===== config.mk =====
export PLATFORM = asap7
export DESIGN_NAME = proc_run_ctrl
export DESIGN_NICKNAME = d
export VERILOG_FILES = /design/src/rtl/proc_run_ctrl.sv
export SDC_FILE = /design/constraint.sdc
export NUM_CORES = 1
export LEC_CHECK = 0
export BUFFER_PORTS_ARGS = -buffer_cell BUFx2_ASAP7_75t_R
export CAP_MARGIN = 0
export CORE_ASPECT_RATIO = 0.7
export CORE_MARGIN = 2
export CORE_UTILIZATION = 31
export CORNER = TC
export CTS_BUF_LIST = BUFx8_ASAP7_75t_R
export DETAILED_ROUTE_END_ITERATION = 6
export PLACE_DENSITY = 0.51
export SETUP_SLACK_MARGIN = 10.0
export SYNTH_ARGS = -nofsm -noshare
export SYNTH_HDL_FRONTEND = slang
export SYNTH_SLANG_ARGS = --single-unit

===== constraint.sdc =====
# times in ps, capacitances in fF
create_clock -name i_clock -period 670 [get_ports i_clock]
set_input_delay 0 -clock i_clock [delete_from_list [all_inputs] [get_ports i_clock]]
set_output_delay 0 -clock i_clock [all_outputs]
set_load 5 [all_outputs]

===== src/rtl/proc_run_ctrl.sv =====
// Reset/run sequencer for the single-cycle RISC-V core: holds the core in reset after start,
// then runs it until halt or cycle-budget expiry, counting run cycles and retired instructions.
module proc_run_ctrl #(
  parameter int unsigned RST_CYCLES = 4,
  parameter int unsigned MAX_CYCLES = 14,
  parameter int unsigned CNT_W      = 32
) (
  input  logic             i_clock,
  input  logic             i_reset,
  input  logic             i_start,
  input  logic             i_halt,
  input  logic             i_retire,
  output logic             o_core_reset_n,
  output logic             o_running,
  output logic             o_done,
  output logic             o_timeout,
  output logic [CNT_W-1:0] o_cycle_count,
  output logic [CNT_W-1:0] o_retire_count
);

  localparam int unsigned HOLD_W = $clog2(RST_CYCLES + 1);

  typedef enum logic [1:0] {
    StIdle,
    StHold,
    StRun,
    StDone
  } state_e;

  state_e              r_state;
  logic [HOLD_W-1:0]   r_hold;
  logic                r_core_reset_n;
  logic                r_running;
  logic                r_done;
  logic                r_timeout;
  logic [CNT_W-1:0]    r_cycle_count;
  logic [CNT_W-1:0]    r_retire_count;

  logic [CNT_W-1:0]    w_cycle_inc;
  logic [CNT_W-1:0]    w_retire_inc;
  logic                w_budget_hit;

  // Saturating increments; the budget is checked against the post-increment cycle count.
  always_comb begin
    w_cycle_inc  = (r_cycle_count == '1) ? r_cycle_count : r_cycle_count + CNT_W'(1);
    w_retire_inc = (r_retire_count == '1) ? r_retire_count : r_retire_count + CNT_W'(1);
    w_budget_hit = (MAX_CYCLES != 0) && (w_cycle_inc == CNT_W'(MAX_CYCLES));
  end

  always_ff @(posedge i_clock or negedge i_reset) begin
    if (!i_reset) begin
      r_state        <= StIdle;
      r_hold         <= '0;
      r_core_reset_n <= 1'b0;
      r_running      <= 1'b0;
      r_done         <= 1'b0;
      r_timeout      <= 1'b0;
      r_cycle_count  <= '0;
      r_retire_count <= '0;
    end else begin
      unique case (r_state)
        StIdle, StDone: begin
          if (i_start) begin
            r_state        <= StHold;
            r_hold         <= '0;
            r_core_reset_n <= 1'b0;
            r_running      <= 1'b0;
            r_done         <= 1'b0;
            r_timeout      <= 1'b0;
            r_cycle_count  <= '0;
            r_retire_count <= '0;
          end
        end
        StHold: begin
          // The start edge is hold edge zero, so release happens RST_CYCLES edges after it.
          if (r_hold == HOLD_W'(RST_CYCLES - 1)) begin
            r_state        <= StRun;
            r_core_reset_n <= 1'b1;
            r_running      <= 1'b1;
          end else begin
            r_hold <= r_hold + HOLD_W'(1);
          end
        end
        StRun: begin
          r_cycle_count <= w_cycle_inc;
          if (i_retire) begin
            r_retire_count <= w_retire_inc;
          end
          if (i_halt || w_budget_hit) begin
            r_state   <= StDone;
            r_running <= 1'b0;
            r_done    <= 1'b1;
            r_timeout <= !i_halt;
          end
        end
        default: begin
          r_state <= StIdle;
        end
      endcase
    end
  end

  assign o_core_reset_n = r_core_reset_n;
  assign o_running      = r_running;
  assign o_done         = r_done;
  assign o_timeout      = r_timeout;
  assign o_cycle_count  = r_cycle_count;
  assign o_retire_count = r_retire_count;

endmodule


# Yosys cells after proc, flatten, opt, wreduce, memory -nomap -nowiden
# Index checks and enable logic that the tools add are counted.
# Widths: inputs -> output; s select.
[totals]
regBits = 73
inputBits = 5
output_inout_bits = 68
[op_classes]
add_sub_neg = 3
n_eq_ne = 13
muxes = 22
n_reduce_logical = 12
[ops]
columns = ["cell", "count"]
rows = [
  ["$mux 32", 4],
  ["$pmux 32 s2", 2],
  ["$add 32x1->32 const B", 2],
  ["$eq 32x32->1 const B", 2],
  ["$eq 32x4->1 const B", 1],
  ["$ne 2x2->1 const B", 6],
  ["$reduce_and 3->1", 4],
  ["$mux 2", 3],
  ["$mux 3", 2],
  ["$pmux 1 s2", 3],
  ["$pmux 2 s3", 1],
  ["$pmux 3 s2", 1],
  ["$mux 1", 5],
  ["$eq 2x2->1 const B", 2],
  ["$reduce_and 4->1", 1],
  ["$reduce_bool 2->1", 2],
  ["$add 3x1->3 const B", 1],
  ["$eq 3x2->1 const B", 1],
  ["$pmux 1 s3", 1],
  ["$eq 2x1->1 const B", 1],
  ["$logic_not 2->1", 1],
  ["$reduce_and 2->1", 1],
  ["$reduce_or 2->1", 1],
  ["$logic_not 1->1", 1],
  ["$logic_or 1x1->1", 1],
]

# Longest topological paths before layout
# Gate-level depths: netlist (run 1).
[depth]
depth_word = 6
mapped_depth = 11

# Worst setup path before layout (run 1)
# Ideal clock, no wire load.
[synth_path]
path_type = "register -> register"
start = "register r_cycle_count[2], in the netlist o_cycle_count[2]"
end = "register r_running, in the netlist o_running"
setup_ps = 19.0
arrival_time_ps = 389.3
t_required_ps = 651.0
slack_ps = 261.7
stages_incl_launch_ff = 12
synth_period_minus_slack_ps = 408.3
path_cell_list = "DFFASRHQNx1 OR4x1 BUFx6f OR4x1 BUFx6f BUFx12f OR3x1 AOI22x1 AND4x1 AND5x2 OA21x2 OA21x2"
[synth_via]
elab_chain_len = 6
[synth_lines]
columns = ["item", "line_no", "source"]
rows = [
  ["start: declaration", "36", "logic [CNT_W-1:0] r_cycle_count;"],
  ["start signal: assignment", "85", "r_cycle_count <= w_cycle_inc;"],
  ["$add 32x1->32 or $eq 32x32->1 (tied branches)", "45", "w_cycle_inc = (r_cycle_count == '1) ? r_cycle_count : r_cycle_count + CNT_W'(1);"],
  ["$mux 32 *", "45", ""],
  ["$eq 32x4->1 *", "47", "w_budget_hit = (MAX_CYCLES != 0) && (w_cycle_inc == CNT_W'(MAX_CYCLES));"],
  ["$logic_or 1x1->1 *", "89", "if (i_halt || w_budget_hit) begin"],
  ["$ne 2x2->1 (no line) *", "n/a", ""],
  ["$reduce_and 3->1 (no line) *", "n/a", ""],
  ["end signal: assignment", "55", "r_running <= 1'b0;"],
  ["end signal: assignment", "67", "r_running <= 1'b0;"],
  ["end signal: assignment", "91", "r_running <= 1'b0;"],
  ["end: declaration", "33", "logic r_running;"],
]
# Mark *: on every way between the ends. The rest lies on a longest branch, timed or not.
# A chain may end at the register's enable or synchronous reset.

# Worst setup path after layout (run 1)
[layout_path]
start = "register r_cycle_count[1], in the netlist o_cycle_count[1]"
end = "register r_running, in the netlist o_running"
# The elaborated chain is that of the path after synthesis.

==> impl_results.md, run 1 <==
* Max Clk Rate at between 2 and 2.5 GHz
* DRC viols at 0
* Final Setup Violations at 0
* Setup crit start: o_cycle_count[1]
* Max IR drop VDD at roughly 1.4 mV
* Max-cap violations at 0
* Gate power share at a little over two fifths
* Critical path arrival at 528 ps
* P_leak at around 60 nW
* Worst skew pair latency at ~55 ps
* Top layer in use: M5
* Die Span Y at around 16 um
* CTS tree: done
* PortBufs at 72
* Critical path cell sequence: OR4x1, OR4x1, NOR3x1, NAND2x1, AND4x2, AND5x2, OA21x2, OA21x2
* DRT antenna net count at 0
* Routed WL per cell at between 2 and 2.5 um
* M3 Routed Length at 766 um
* Fin Setup TNS at 0 ps
* Distinct cells, synth at 38
* Syn_area_per_cell at 0.134 sq um
* Total power at about 0.38 mW
* Seq/Total Area, Yosys at between 40% and 50%
* H-tree Lvls at 3
* First drt pass iteration count at 4
* CP max FO at 16
* Yosys reg bits at 73
* Post-layout net count at roughly 650
* Reg power frac at roughly a third
* Post-DP HPWL at roughly 1.3 mm
* Total global routing overflow at 0
* Slew Limit Headroom at around 5%
* CTS max path bufs at 2
* R2r startpoint: o_cycle_count[1]
* Post-CTS setup repair buffer count at 0
* Crit share post-route at around three quarters
* Clk root buf: BUFx8
* Area of the multi-input gates at approximately 34 sq um
* Placer Congestion at between 0.5 and 0.6
* Ports at 73
* CP endpoint kind: flip-flop
* Iter 0 DRT Violations at between 150 and 200
* Fin. Hold Viols at 0
* Fraction of registers with async set/reset at 100%
* Pin count of the biggest net entering global routing at 74
* Clock power frac at 25.6%
* Die width at around 22 um
* Post-Route WL at around 1.7 mm
* Reg2Reg Setup Slack at between 150 and 200 ps
* Pint at around 0.21 mW
* Pwr Density at about 4800 mW/mm^2
* Yosys warning count at 1
* Worst Tran Pin Value at 304 ps
* Worst Path Buf+Inv at 0
* Vias in the first global route at 4,714
* Mapped Cells at 505
* First-pass GRT wire length at approximately 2.7 mm
* Antenna Cells at 0
* CP startpoint kind: flip-flop
* Slew Viols, Final at 0
* Post-CTS sizing at 0
* Area delta synth->final at 16.6%
* Initial core utilization at between 30% and 40%
* Num rows at 45
* Clock slew at reported path FFs at 15 ps
* Top delay family on crit path: simple AND/OR/NAND/NOR gates
* Beginning of the worst hold path: i_start
* HP Class: in2reg
* CORE AREA at 214 sq um
* Critical path class: reg2reg
* Clock Skew at 3.61 ps
* Unrepaired setup endpoints after global routing: false
* CP required at 706 ps
* Global Route Usage Sum at under 10%
* Sw Share at 46.0%
* Tmin final at around 500 ps
* Register Area at between 20 and 30 sq um
* Switching Power at 0.176 mW
* Vias per cell at 7.34
* M4 wire len at 137 um
* Wl on M2 at 759 um
* Vias at 5,397
* Share of layout cells above drive strength 1 at about a quarter
* Slowest-stage cell, CP: OR4x1
* Post-CTS Hold Buffers at 2
* Mapped cell area at between 60 and 70 sq um
* Status: finished, final reports clean
* Fillers at ~1,100
* CTS Buf Count at 9
* Die ar. at 355 sq um
* Ys flop type: DFFASRHQNx1
* Clock Sinks at 73
* CP max stage delay at approximately 84 ps
[sequential cells by signal, summed over array words and instances (netlist names)]
register        count
o_retire_count     32
o_core_reset_n      1
o_running           1
r_hold              3
o_timeout           1
o_done              1
o_cycle_count      32
r_state             2
[metal layers]
layer / GRT usage (%) / up-vias
M3: 10.6 / 323
M7: 0 / -
M1: - / 1956
M5: 1.55 / 0
M6: 0 / 0
M4: 1.87 / 64
M2: 14.5 / 3054
[kinds of logic after synthesis]
family          count (synthesis)  share of synthesized area (%)
fa+ha+maj                       2                          0.386
compound gates                142                           23.1
xor+xnor                       18                           4.27
simple gates                  162                           22.8
flops                          73                           40.7
other cells                     1                         0.0644
buf+inv                       107                           8.63
[power groups by stage]
stage	Combinational, mW	Clock, mW	Sequential, mW
after global routing	0.174	0.104	0.122
after floorplan	0.149	0	0.111
final	0.164	0.0978	0.120
after detailed placement	0.165	0	0.122
after global placement	0.163	0	0.121
after CTS	0.165	0.0998	0.120
[through the flow]
stage | cells | setup WS [ps] | util, % | area [sq um] | hold WS [ps]
2_1_floorplan | 577 | 262 | - | 71.1 | -21.2
3_3_place_gp | 715 | 192 | 35.9 | 76.9 | 38.6
3_5_place_dp | 715 | 183 | 35.9 | 76.9 | 39.1
4_1_cts | 733 | 182 | 37.0 | 79.1 | 3.38
5_1_grt | 735 | 157 | 37.0 | 79.2 | 7.28
6_report | 735 | 178 | 37.0 | 79.2 | 6.76
[area by class of cell]
class	instances	area share, %
well taps	90	3.31
tie cells	73	4.03
flip-flops and latches	73	34.9
inverters	79	4.36
repair buffers	80	7.44
clock inverters	7	0.571
multi-input cells	324	43.4
clock buffers	9	1.99
[cell usage after synthesis, types with 2 or more instances]
cell         instances  area [sq um]
INVx1               79          3.46
DFFASRHQNx1         73          27.7
AO21x1              43          3.76
OR3x1               39          3.41
OAI21x1             28          3.27
BUFx2               23          1.68
OR4x1               23          2.35
AO32x1              21          2.45
NOR2x1              21          1.84
NAND2x1             20          1.75
AOI21x1             17          1.98
AND3x1              16          1.40
XNOR2x2             16          2.57
OA21x2              14          1.43
OR2x2               12          1.05
AND2x2              11         0.962
OA211x2              9          1.05
OR5x1                6         0.700
NOR3x1               5         0.802
OAI22x1              4         0.583
AND4x1               3         0.306
AND5x1               2         0.233
AO31x2               2         0.467
BUFx3                2         0.175
BUFx6f               2         0.292
MAJx2                2         0.262
[cell usage in the layout (no fill, tap or decap), types with 5 or more instances in the layout]
master and count:
INVx1 80, BUFx2 76, DFFASRHQNx1 73, TIEHIx1 73
AO21x1 43, OR3x1 39, OAI21x1 28, OR4x1 23
NOR2x1 21, AO32x1 21, NAND2x1 20, AOI21x1 17
XNOR2x2 16, AND3x1 16, OA21x2 14, OR2x2 12
AND2x2 11, OA211x2 9, BUFx8 9, OR5x1 6
NOR3x1 5
[worst register-to-register path, stage by stage, from the launching register on]
cell         delay (ps)
DFFASRHQNx1          78
OR4x1                60
OR4x1                85
NOR3x1               50
NAND2x1              58
AND4x2               50
AND5x2               47
OA21x2               26
OA21x2               20
[path summary, 6_finish.rpt]
path                                           to  cells past startpoint
worst max-delay path                    o_running                      8
worst min-delay path                   r_state[0]                      5
worst max register to register          o_running                      8
worst min register to register             o_done                      1
max in group asynchronous       o_cycle_count[23]                      4
min in group asynchronous       o_retire_count[7]                      4
No activity file was read; power rests on OpenSTA's default activity.
==> run 2: changes to the inputs <==
==> constraint.sdc (replaced) <==
# times in ps, capacitances in fF
create_clock -name i_clock -period 490 [get_ports i_clock]
set_input_delay 0 -clock i_clock [delete_from_list [all_inputs] [get_ports i_clock]]
set_output_delay 0 -clock i_clock [all_outputs]
set_load 5 [all_outputs]
==> run 2 against run 1 <==
Compared with the run above: final cell count increased by 0.95%; register-to-register slack got worse by 140 ps; sequential share of layout area fell by 0.35 points; routed wire length grew 2.1%; sequential cell count did not move; global-route usage increased by 0.13 points; first-iteration DRC count shrank 20%; critical path type unchanged.
==> impl_results.md, run 2 (synthesis gave the netlist of run 1 again) <==
* R2r startpoint: o_cycle_count[5]
* Global Route Usage Sum at 5.97% (+0.13 points)
* Slew Limit Headroom at 25.9% (+21 points)
* Most frequent CP cell: OA21x2
* CTS tree: done
* H-tree Lvls at 3 (unchanged)
* Reg2Reg Setup Slack at 42 ps (-136 ps)
* Fin Setup TNS at 0 ps (unchanged)
* Num rows at 45 (unchanged)
* CTS max path bufs at 2 (unchanged)
* Vias in the first global route at 4,729 (+0.32%)
* Final Setup Violations at 0 (unchanged)
* Crit share post-route at 91.4% (+18 points)
* Die ar. at 355 sq um (unchanged)
* Total global routing overflow at 0 (unchanged)
* Tmin final at 448 ps (-44.1 ps)
* Clock Skew at 3.15 ps (-0.456 ps)
* CTS Buf Count at 9 (unchanged)
* Inst Count DP at 723 (+1.1%)
* Clock slew at reported path FFs at 16 ps (about the same)
* Worst skew pair latency at 55 ps (about the same)
* Worst r2r dst: o_running
* CP max FO at 13 (-3)
* Max IR drop VDD at 2.27 mV (+59%)
* Gate power share at 44.3% (+1.3 points)
* Post-layout net count at 652 (+1.1%)
* HP Class: in2reg
* Max-cap violations at 0 (unchanged)
* Ports at 73 (unchanged)
* Hold EP: o_done
* Reg power frac at 28.9% (-2.5 points)
* Post-CTS Hold Buffers at 3 (+1)
* Initial core utilization at 31.8% (unchanged)
* CP max stage delay at 80 ps (-4 ps)
* Post-CTS sizing at 0 (unchanged)
* Post-DP HPWL at 1.30 mm (+1.1%)
* Hold Path Cell Cnt at 3 (-2)
* Fin cells at 742 (+0.95%)
* CP required at 527 ps (-179 ps)
* Critical path cell sequence: OR4x2, OR4x1, NOR3x1, AO32x1, AND4x2, AND5x2, OA21x2, OA21x2
* Pin count of the biggest net entering global routing at 53 (-28%)
* Routed WL per cell at 2.37 um (+1.1%)
* Die Span Y at 16.4 um (unchanged)
* Clock Sinks at 73 (unchanged)
* Top layer in use: M5
* Max Clk Rate at 2.23 GHz (+9.8%)
* P_leak at 62.5 nW (+2.7%)
* First-pass GRT wire length at 2.70 mm (+1.5%)
* Switching Power at 0.240 mW (+36%)
* Worst Path Buf+Inv at 0 (unchanged)
* M4 wire len at 141 um (+2.9%)
* Status: finished, final reports clean
* Vias at 5,433 (+0.67%)
* Top delay family on crit path: simple AND/OR/NAND/NOR gates
* Most frequent cells in the layout: INVx1 (82), BUFx2 (75), DFFASRHQNx1 (73), TIEHIx1 (73), AO21x1 (43)
* Post-Route WL at 1.76 mm (+2.1%)
* Commonest non-fill, non-tap cell in the layout: INVx1
* DRT antenna net count at 0 (unchanged)
* Critical path class: reg2reg
* DRC viols at 0 (unchanged)
* CP startpoint kind: flip-flop
* R2R depth at 8 (unchanged)
* Placer Congestion at 0.564 (+3.1%)
* Area delta synth->final at 17.8%
* Iter 0 DRT Violations at 137 (-20%)
* Sw Share at 44.6% (-1.4 points)
* Beginning of the worst hold path: i_start
* Slew Viols, Final at 0 (unchanged)
* Wl on M2 at 774 um (+2.0%)
* Critical path arrival at 485 ps (-43 ps)
* Die width at 21.7 um (unchanged)
* PortBufs at 72 (unchanged)
* CP endpoint kind: flip-flop
* First drt pass iteration count at 4 (unchanged)
* Unrepaired setup endpoints after global routing: false
* CORE AREA at 214 sq um (unchanged)
* Worst Tran Pin Value at 237 ps (-66.3 ps)
* M3 Routed Length at 784 um (+2.3%)
* Clock power frac at 26.8% (+1.2 points)
* Post-CTS setup repair buffer count at 0 (unchanged)
* Slowest-stage cell, CP: DFFASRHQNx1
* Antenna Cells at 0 (unchanged)
* Pwr Density at 6710 mW/mm^2 (+39%)
* Fin. Hold Viols at 0 (unchanged)
* Pint at 0.297 mW (+44%)
* Vias per cell at 7.32 (-0.28%)
* Share of layout cells above drive strength 1 at 26.2% (+0.49 points)
* Clk root buf: BUFx8
run 2: how the worst max path moves through the flow:
stage	slack, ps	endpoint	cells past startpoint	start
after global routing	34	o_running	8	o_cycle_count[5]
final	42	o_running	8	o_cycle_count[5]
after floorplan	82	o_running	11	o_cycle_count[2]
after detailed placement	47	o_done	8	o_cycle_count[5]
after CTS	45	o_running	8	o_cycle_count[5]
after global placement	51	o_done	8	o_cycle_count[5]
run 2: power by group through the flow:
stage          Combinational [mW]  Sequential [mW]  Clock, mW
2_1_floorplan               0.204            0.152          0
3_3_place_gp                0.238            0.158          0
3_5_place_dp                0.239            0.158          0
4_1_cts                     0.240            0.156      0.147
5_1_grt                     0.252            0.157      0.153
6_report                    0.238            0.155      0.144
run 2: final cells by class:
cell class / instances / area, sq um
multi-input cells: 324 / 34.3
fillers: 1113 / 134
clock inverters: 5 / 0.277
tie cells: 73 / 3.19
well taps: 90 / 2.62
inverters: 79 / 3.46
flip-flops and latches: 73 / 27.7
repair buffers: 87 / 6.52
clock buffers: 11 / 1.92
run 2: per-layer routing:
layer  up-vias  GRT usage (%)
M1        1969              -
M2        3061           14.9
M3         335           10.7
M4          68           2.05
M5           0           1.47
M6           0              0
M7           -              0
run 2: worst reg2reg max path: stages, from the launching register on:
cell         delay (ps)
DFFASRHQNx1          80
OR4x2                61
OR4x1                80
NOR3x1               41
AO32x1               38
AND4x2               37
AND5x2               48
OA21x2               27
OA21x2               20
run 2: per-stage QoR:
step / total power [mW] / cell area, sq um / util [%] / worst slack [ps] / hold WS, ps
4_1_cts: 0.542 / 80.0 / 37.4 / 44.7 / 4.44
5_1_grt: 0.562 / 80.0 / 37.4 / 34.1 / 6.45
6_report: 0.537 / 80.0 / 37.4 / 42.2 / 5.95
2_1_floorplan: 0.356 / 71.1 / - / 81.7 / -21.2
3_5_place_dp: 0.397 / 77.6 / 36.3 / 47.1 / 38.6
3_3_place_gp: 0.396 / 77.6 / 36.3 / 51.4 / 37.8
==> run 3: changes to the inputs <==
==> constraint.sdc (replaced) <==
# times in ps, capacitances in fF
create_clock -name i_clock -period 490 [get_ports i_clock]
set_input_delay 24.5 -clock i_clock [delete_from_list [all_inputs] [get_ports i_clock]]
set_output_delay 24.5 -clock i_clock [all_outputs]
set_load 5 [all_outputs]
==> run 3 against run 2 <==
Compared with the run above: maximum frequency is 0.11% lower; register-to-register slack hardly changed; design area is 0.58% higher; hold slack worse by 3.2 ps; sequential share of layout area is 0.20 points lower; global-route usage is 0.12 points lower; critical endpoint unchanged; clock skew is 0.54 ps higher; utilization is 0.22 points higher; via count is 0.61% higher.
==> impl_results.md, run 3 (synthesis gave the netlist of run 1 again) <==
* CTS max path bufs at 2 (unchanged)
* Routed WL per cell at 2.35 um (-0.80%)
* Final Setup Violations at 0 (unchanged)
* Vias per cell at 7.31 (-0.20%)
* Critical path class: reg2reg
* Ports at 73 (unchanged)
* R2R depth at 9 (+1)
* Pwr Density at 6680 mW/mm^2 (-0.49%)
* CTS tree: done
* CORE AREA at 214 sq um (unchanged)
* First drt pass iteration count at 4 (unchanged)
* Area of the multi-input gates at 34.3 sq um (unchanged)
* Die width at 21.7 um (unchanged)
* Post-CTS Hold Buffers at 4 (+1)
* Reg2Reg Setup Slack at 42 ps (about the same)
* Post-CTS sizing at 0 (unchanged)
* PortBufs at 72 (unchanged)
* R2r startpoint: o_cycle_count[7]
* H-tree Lvls at 3 (unchanged)
* Antenna Cells at 0 (unchanged)
* Setup crit start: o_cycle_count[7]
* Area after DPL at 78.0 sq um (+0.56%)
* HP Class: in2reg
* Pin count of the biggest net entering global routing at 54 (+1.9%)
* Clock Sinks at 73 (unchanged)
* CP required at 527 ps (about the same)
* CP max FO at 13 (unchanged)
* Placer Congestion at 0.561 (-0.64%)
* P_leak at 63.5 nW (+1.6%)
* First-pass GRT wire length at 2.66 mm (-1.6%)
* Fin. Hold Viols at 0 (unchanged)
* Clock Skew at 3.69 ps (+0.538 ps)
* Critical path arrival at 486 ps (about the same)
* Slew Viols, Final at 0 (unchanged)
* CP Capture Point: o_running
* Fin area at 80.5 sq um (+0.58%)
* Final worst-path setup slack at 41.7 ps (-0.483 ps)
* Worst Setup Slack post-DPL at 48.7 ps (+1.59 ps)
* Max Clk Rate at 2.23 GHz (-0.11%)
* Status: finished, final reports clean
* Worst Tran Pin Value at 215 ps (-22.1 ps)
* Worst r2r dst: o_running
* Share of layout cells above drive strength 1 at 27.2% (+0.98 points)
* Clock slew at reported path FFs at 17 ps (about the same)
* Post-layout net count at 658 (+0.92%)
* DRC viols at 0 (unchanged)
* Worst skew pair latency at 55 ps (about the same)
* Unrepaired setup endpoints after global routing: false
* Post-DP HPWL at 1.30 mm (+0.30%)
* Tmin final at 448 ps (+0.483 ps)
* Commonest non-fill, non-tap cell in the layout: INVx1
* Post-Route WL at 1.76 mm (unchanged)
* Global Route Usage Sum at 5.85% (-0.12 points)
* Iter 0 DRT Violations at 139 (+1.5%)
* Beginning of the worst hold path: i_halt
* CP endpoint kind: flip-flop
* Num rows at 45 (unchanged)
* Post-CTS setup repair buffer count at 0 (unchanged)
* Initial core utilization at 31.8% (unchanged)
* Vias in the first global route at 4,691 (-0.80%)
* Register Area at 27.7 sq um (unchanged)
* CTS Buf Count at 9 (unchanged)
* Crit share post-route at 91.5% (+0.099 points)
* Fin Setup TNS at 0 ps (unchanged)
* Die ar. at 355 sq um (unchanged)
* Vias at 5,466 (+0.61%)
* Area delta synth->final at 18.5%
* Clk root buf: BUFx8
* Max IR drop VDD at 2.58 mV (+14%)
* Total global routing overflow at 0 (unchanged)
* Fillers at 1,089 (-2.2%)
* CP startpoint kind: flip-flop
* DRT antenna net count at 0 (unchanged)
* Slew Limit Headroom at 32.8% (+6.9 points)
* Max-cap violations at 0 (unchanged)
* Most frequent cells in the layout: INVx1 (80), BUFx2 (76), DFFASRHQNx1 (73), TIEHIx1 (73), AO21x1 (43)
* Die Span Y at 16.4 um (unchanged)
[run 3: layer usage]
layer | up-vias | wire (um) | global-route usage [%]
M7 | - | 0 | 0
M6 | 0 | 0 | 0
M5 | 0 | 64 | 1.46
M4 | 57 | 141 | 1.82
M3 | 323 | 764 | 10.5
M2 | 3104 | 790 | 14.8
M1 | 1982 | - | -
[run 3: final cells by class]
cell class                      instances  share of cell area, %
Clock buffer                           10                   2.17
Clock inverter                          6                  0.507
Inverter                               79                   4.29
Multi-Input combinational cell        324                   42.7
Sequential cell                        73                   34.4
Tap cell                               90                   3.26
Tie cell                               73                   3.97
Timing Repair Buffer                   93                   8.73
[run 3: critical path, cell delays in order (launching register included)]
cell and delay [ps]:
DFFASRHQNx1 74, OR4x2 60, OR4x1 81, BUFx3 42, OR3x1 35, AO32x1 35, AND4x1 21, AND5x2 28
OAI21x1 24, OA21x2 27
[run 3: worst min-delay path by stage]
stage	end	cells past startpoint
global route	o_timeout	3
global placement	o_retire_count[6]	1
detailed placement	o_retire_count[6]	1
CTS	o_timeout	3
finish	o_timeout	3
floorplan	o_core_reset_n	0
[run 3: power by group]
part	switching [mW]	total (mW)	leakage (nW)	internal (mW)
Sequential	0.0202	0.153	10.5	0.133
Combinational	0.154	0.242	50.1	0.0879
Clock	0.0688	0.142	2.80	0.0734
Total	0.243	0.537	63.5	0.294
[run 3: through the flow]
stage               total power, mW  hold WS, ps  util [%]  cells
CTS                           0.542        0.743      37.6    748
detailed placement            0.399         43.7      36.5    728
global placement              0.397         41.8      36.5    728
floorplan                     0.356         3.34         -    577
finish                        0.537         2.78      37.6    748
global route                  0.561         3.01      37.6    748
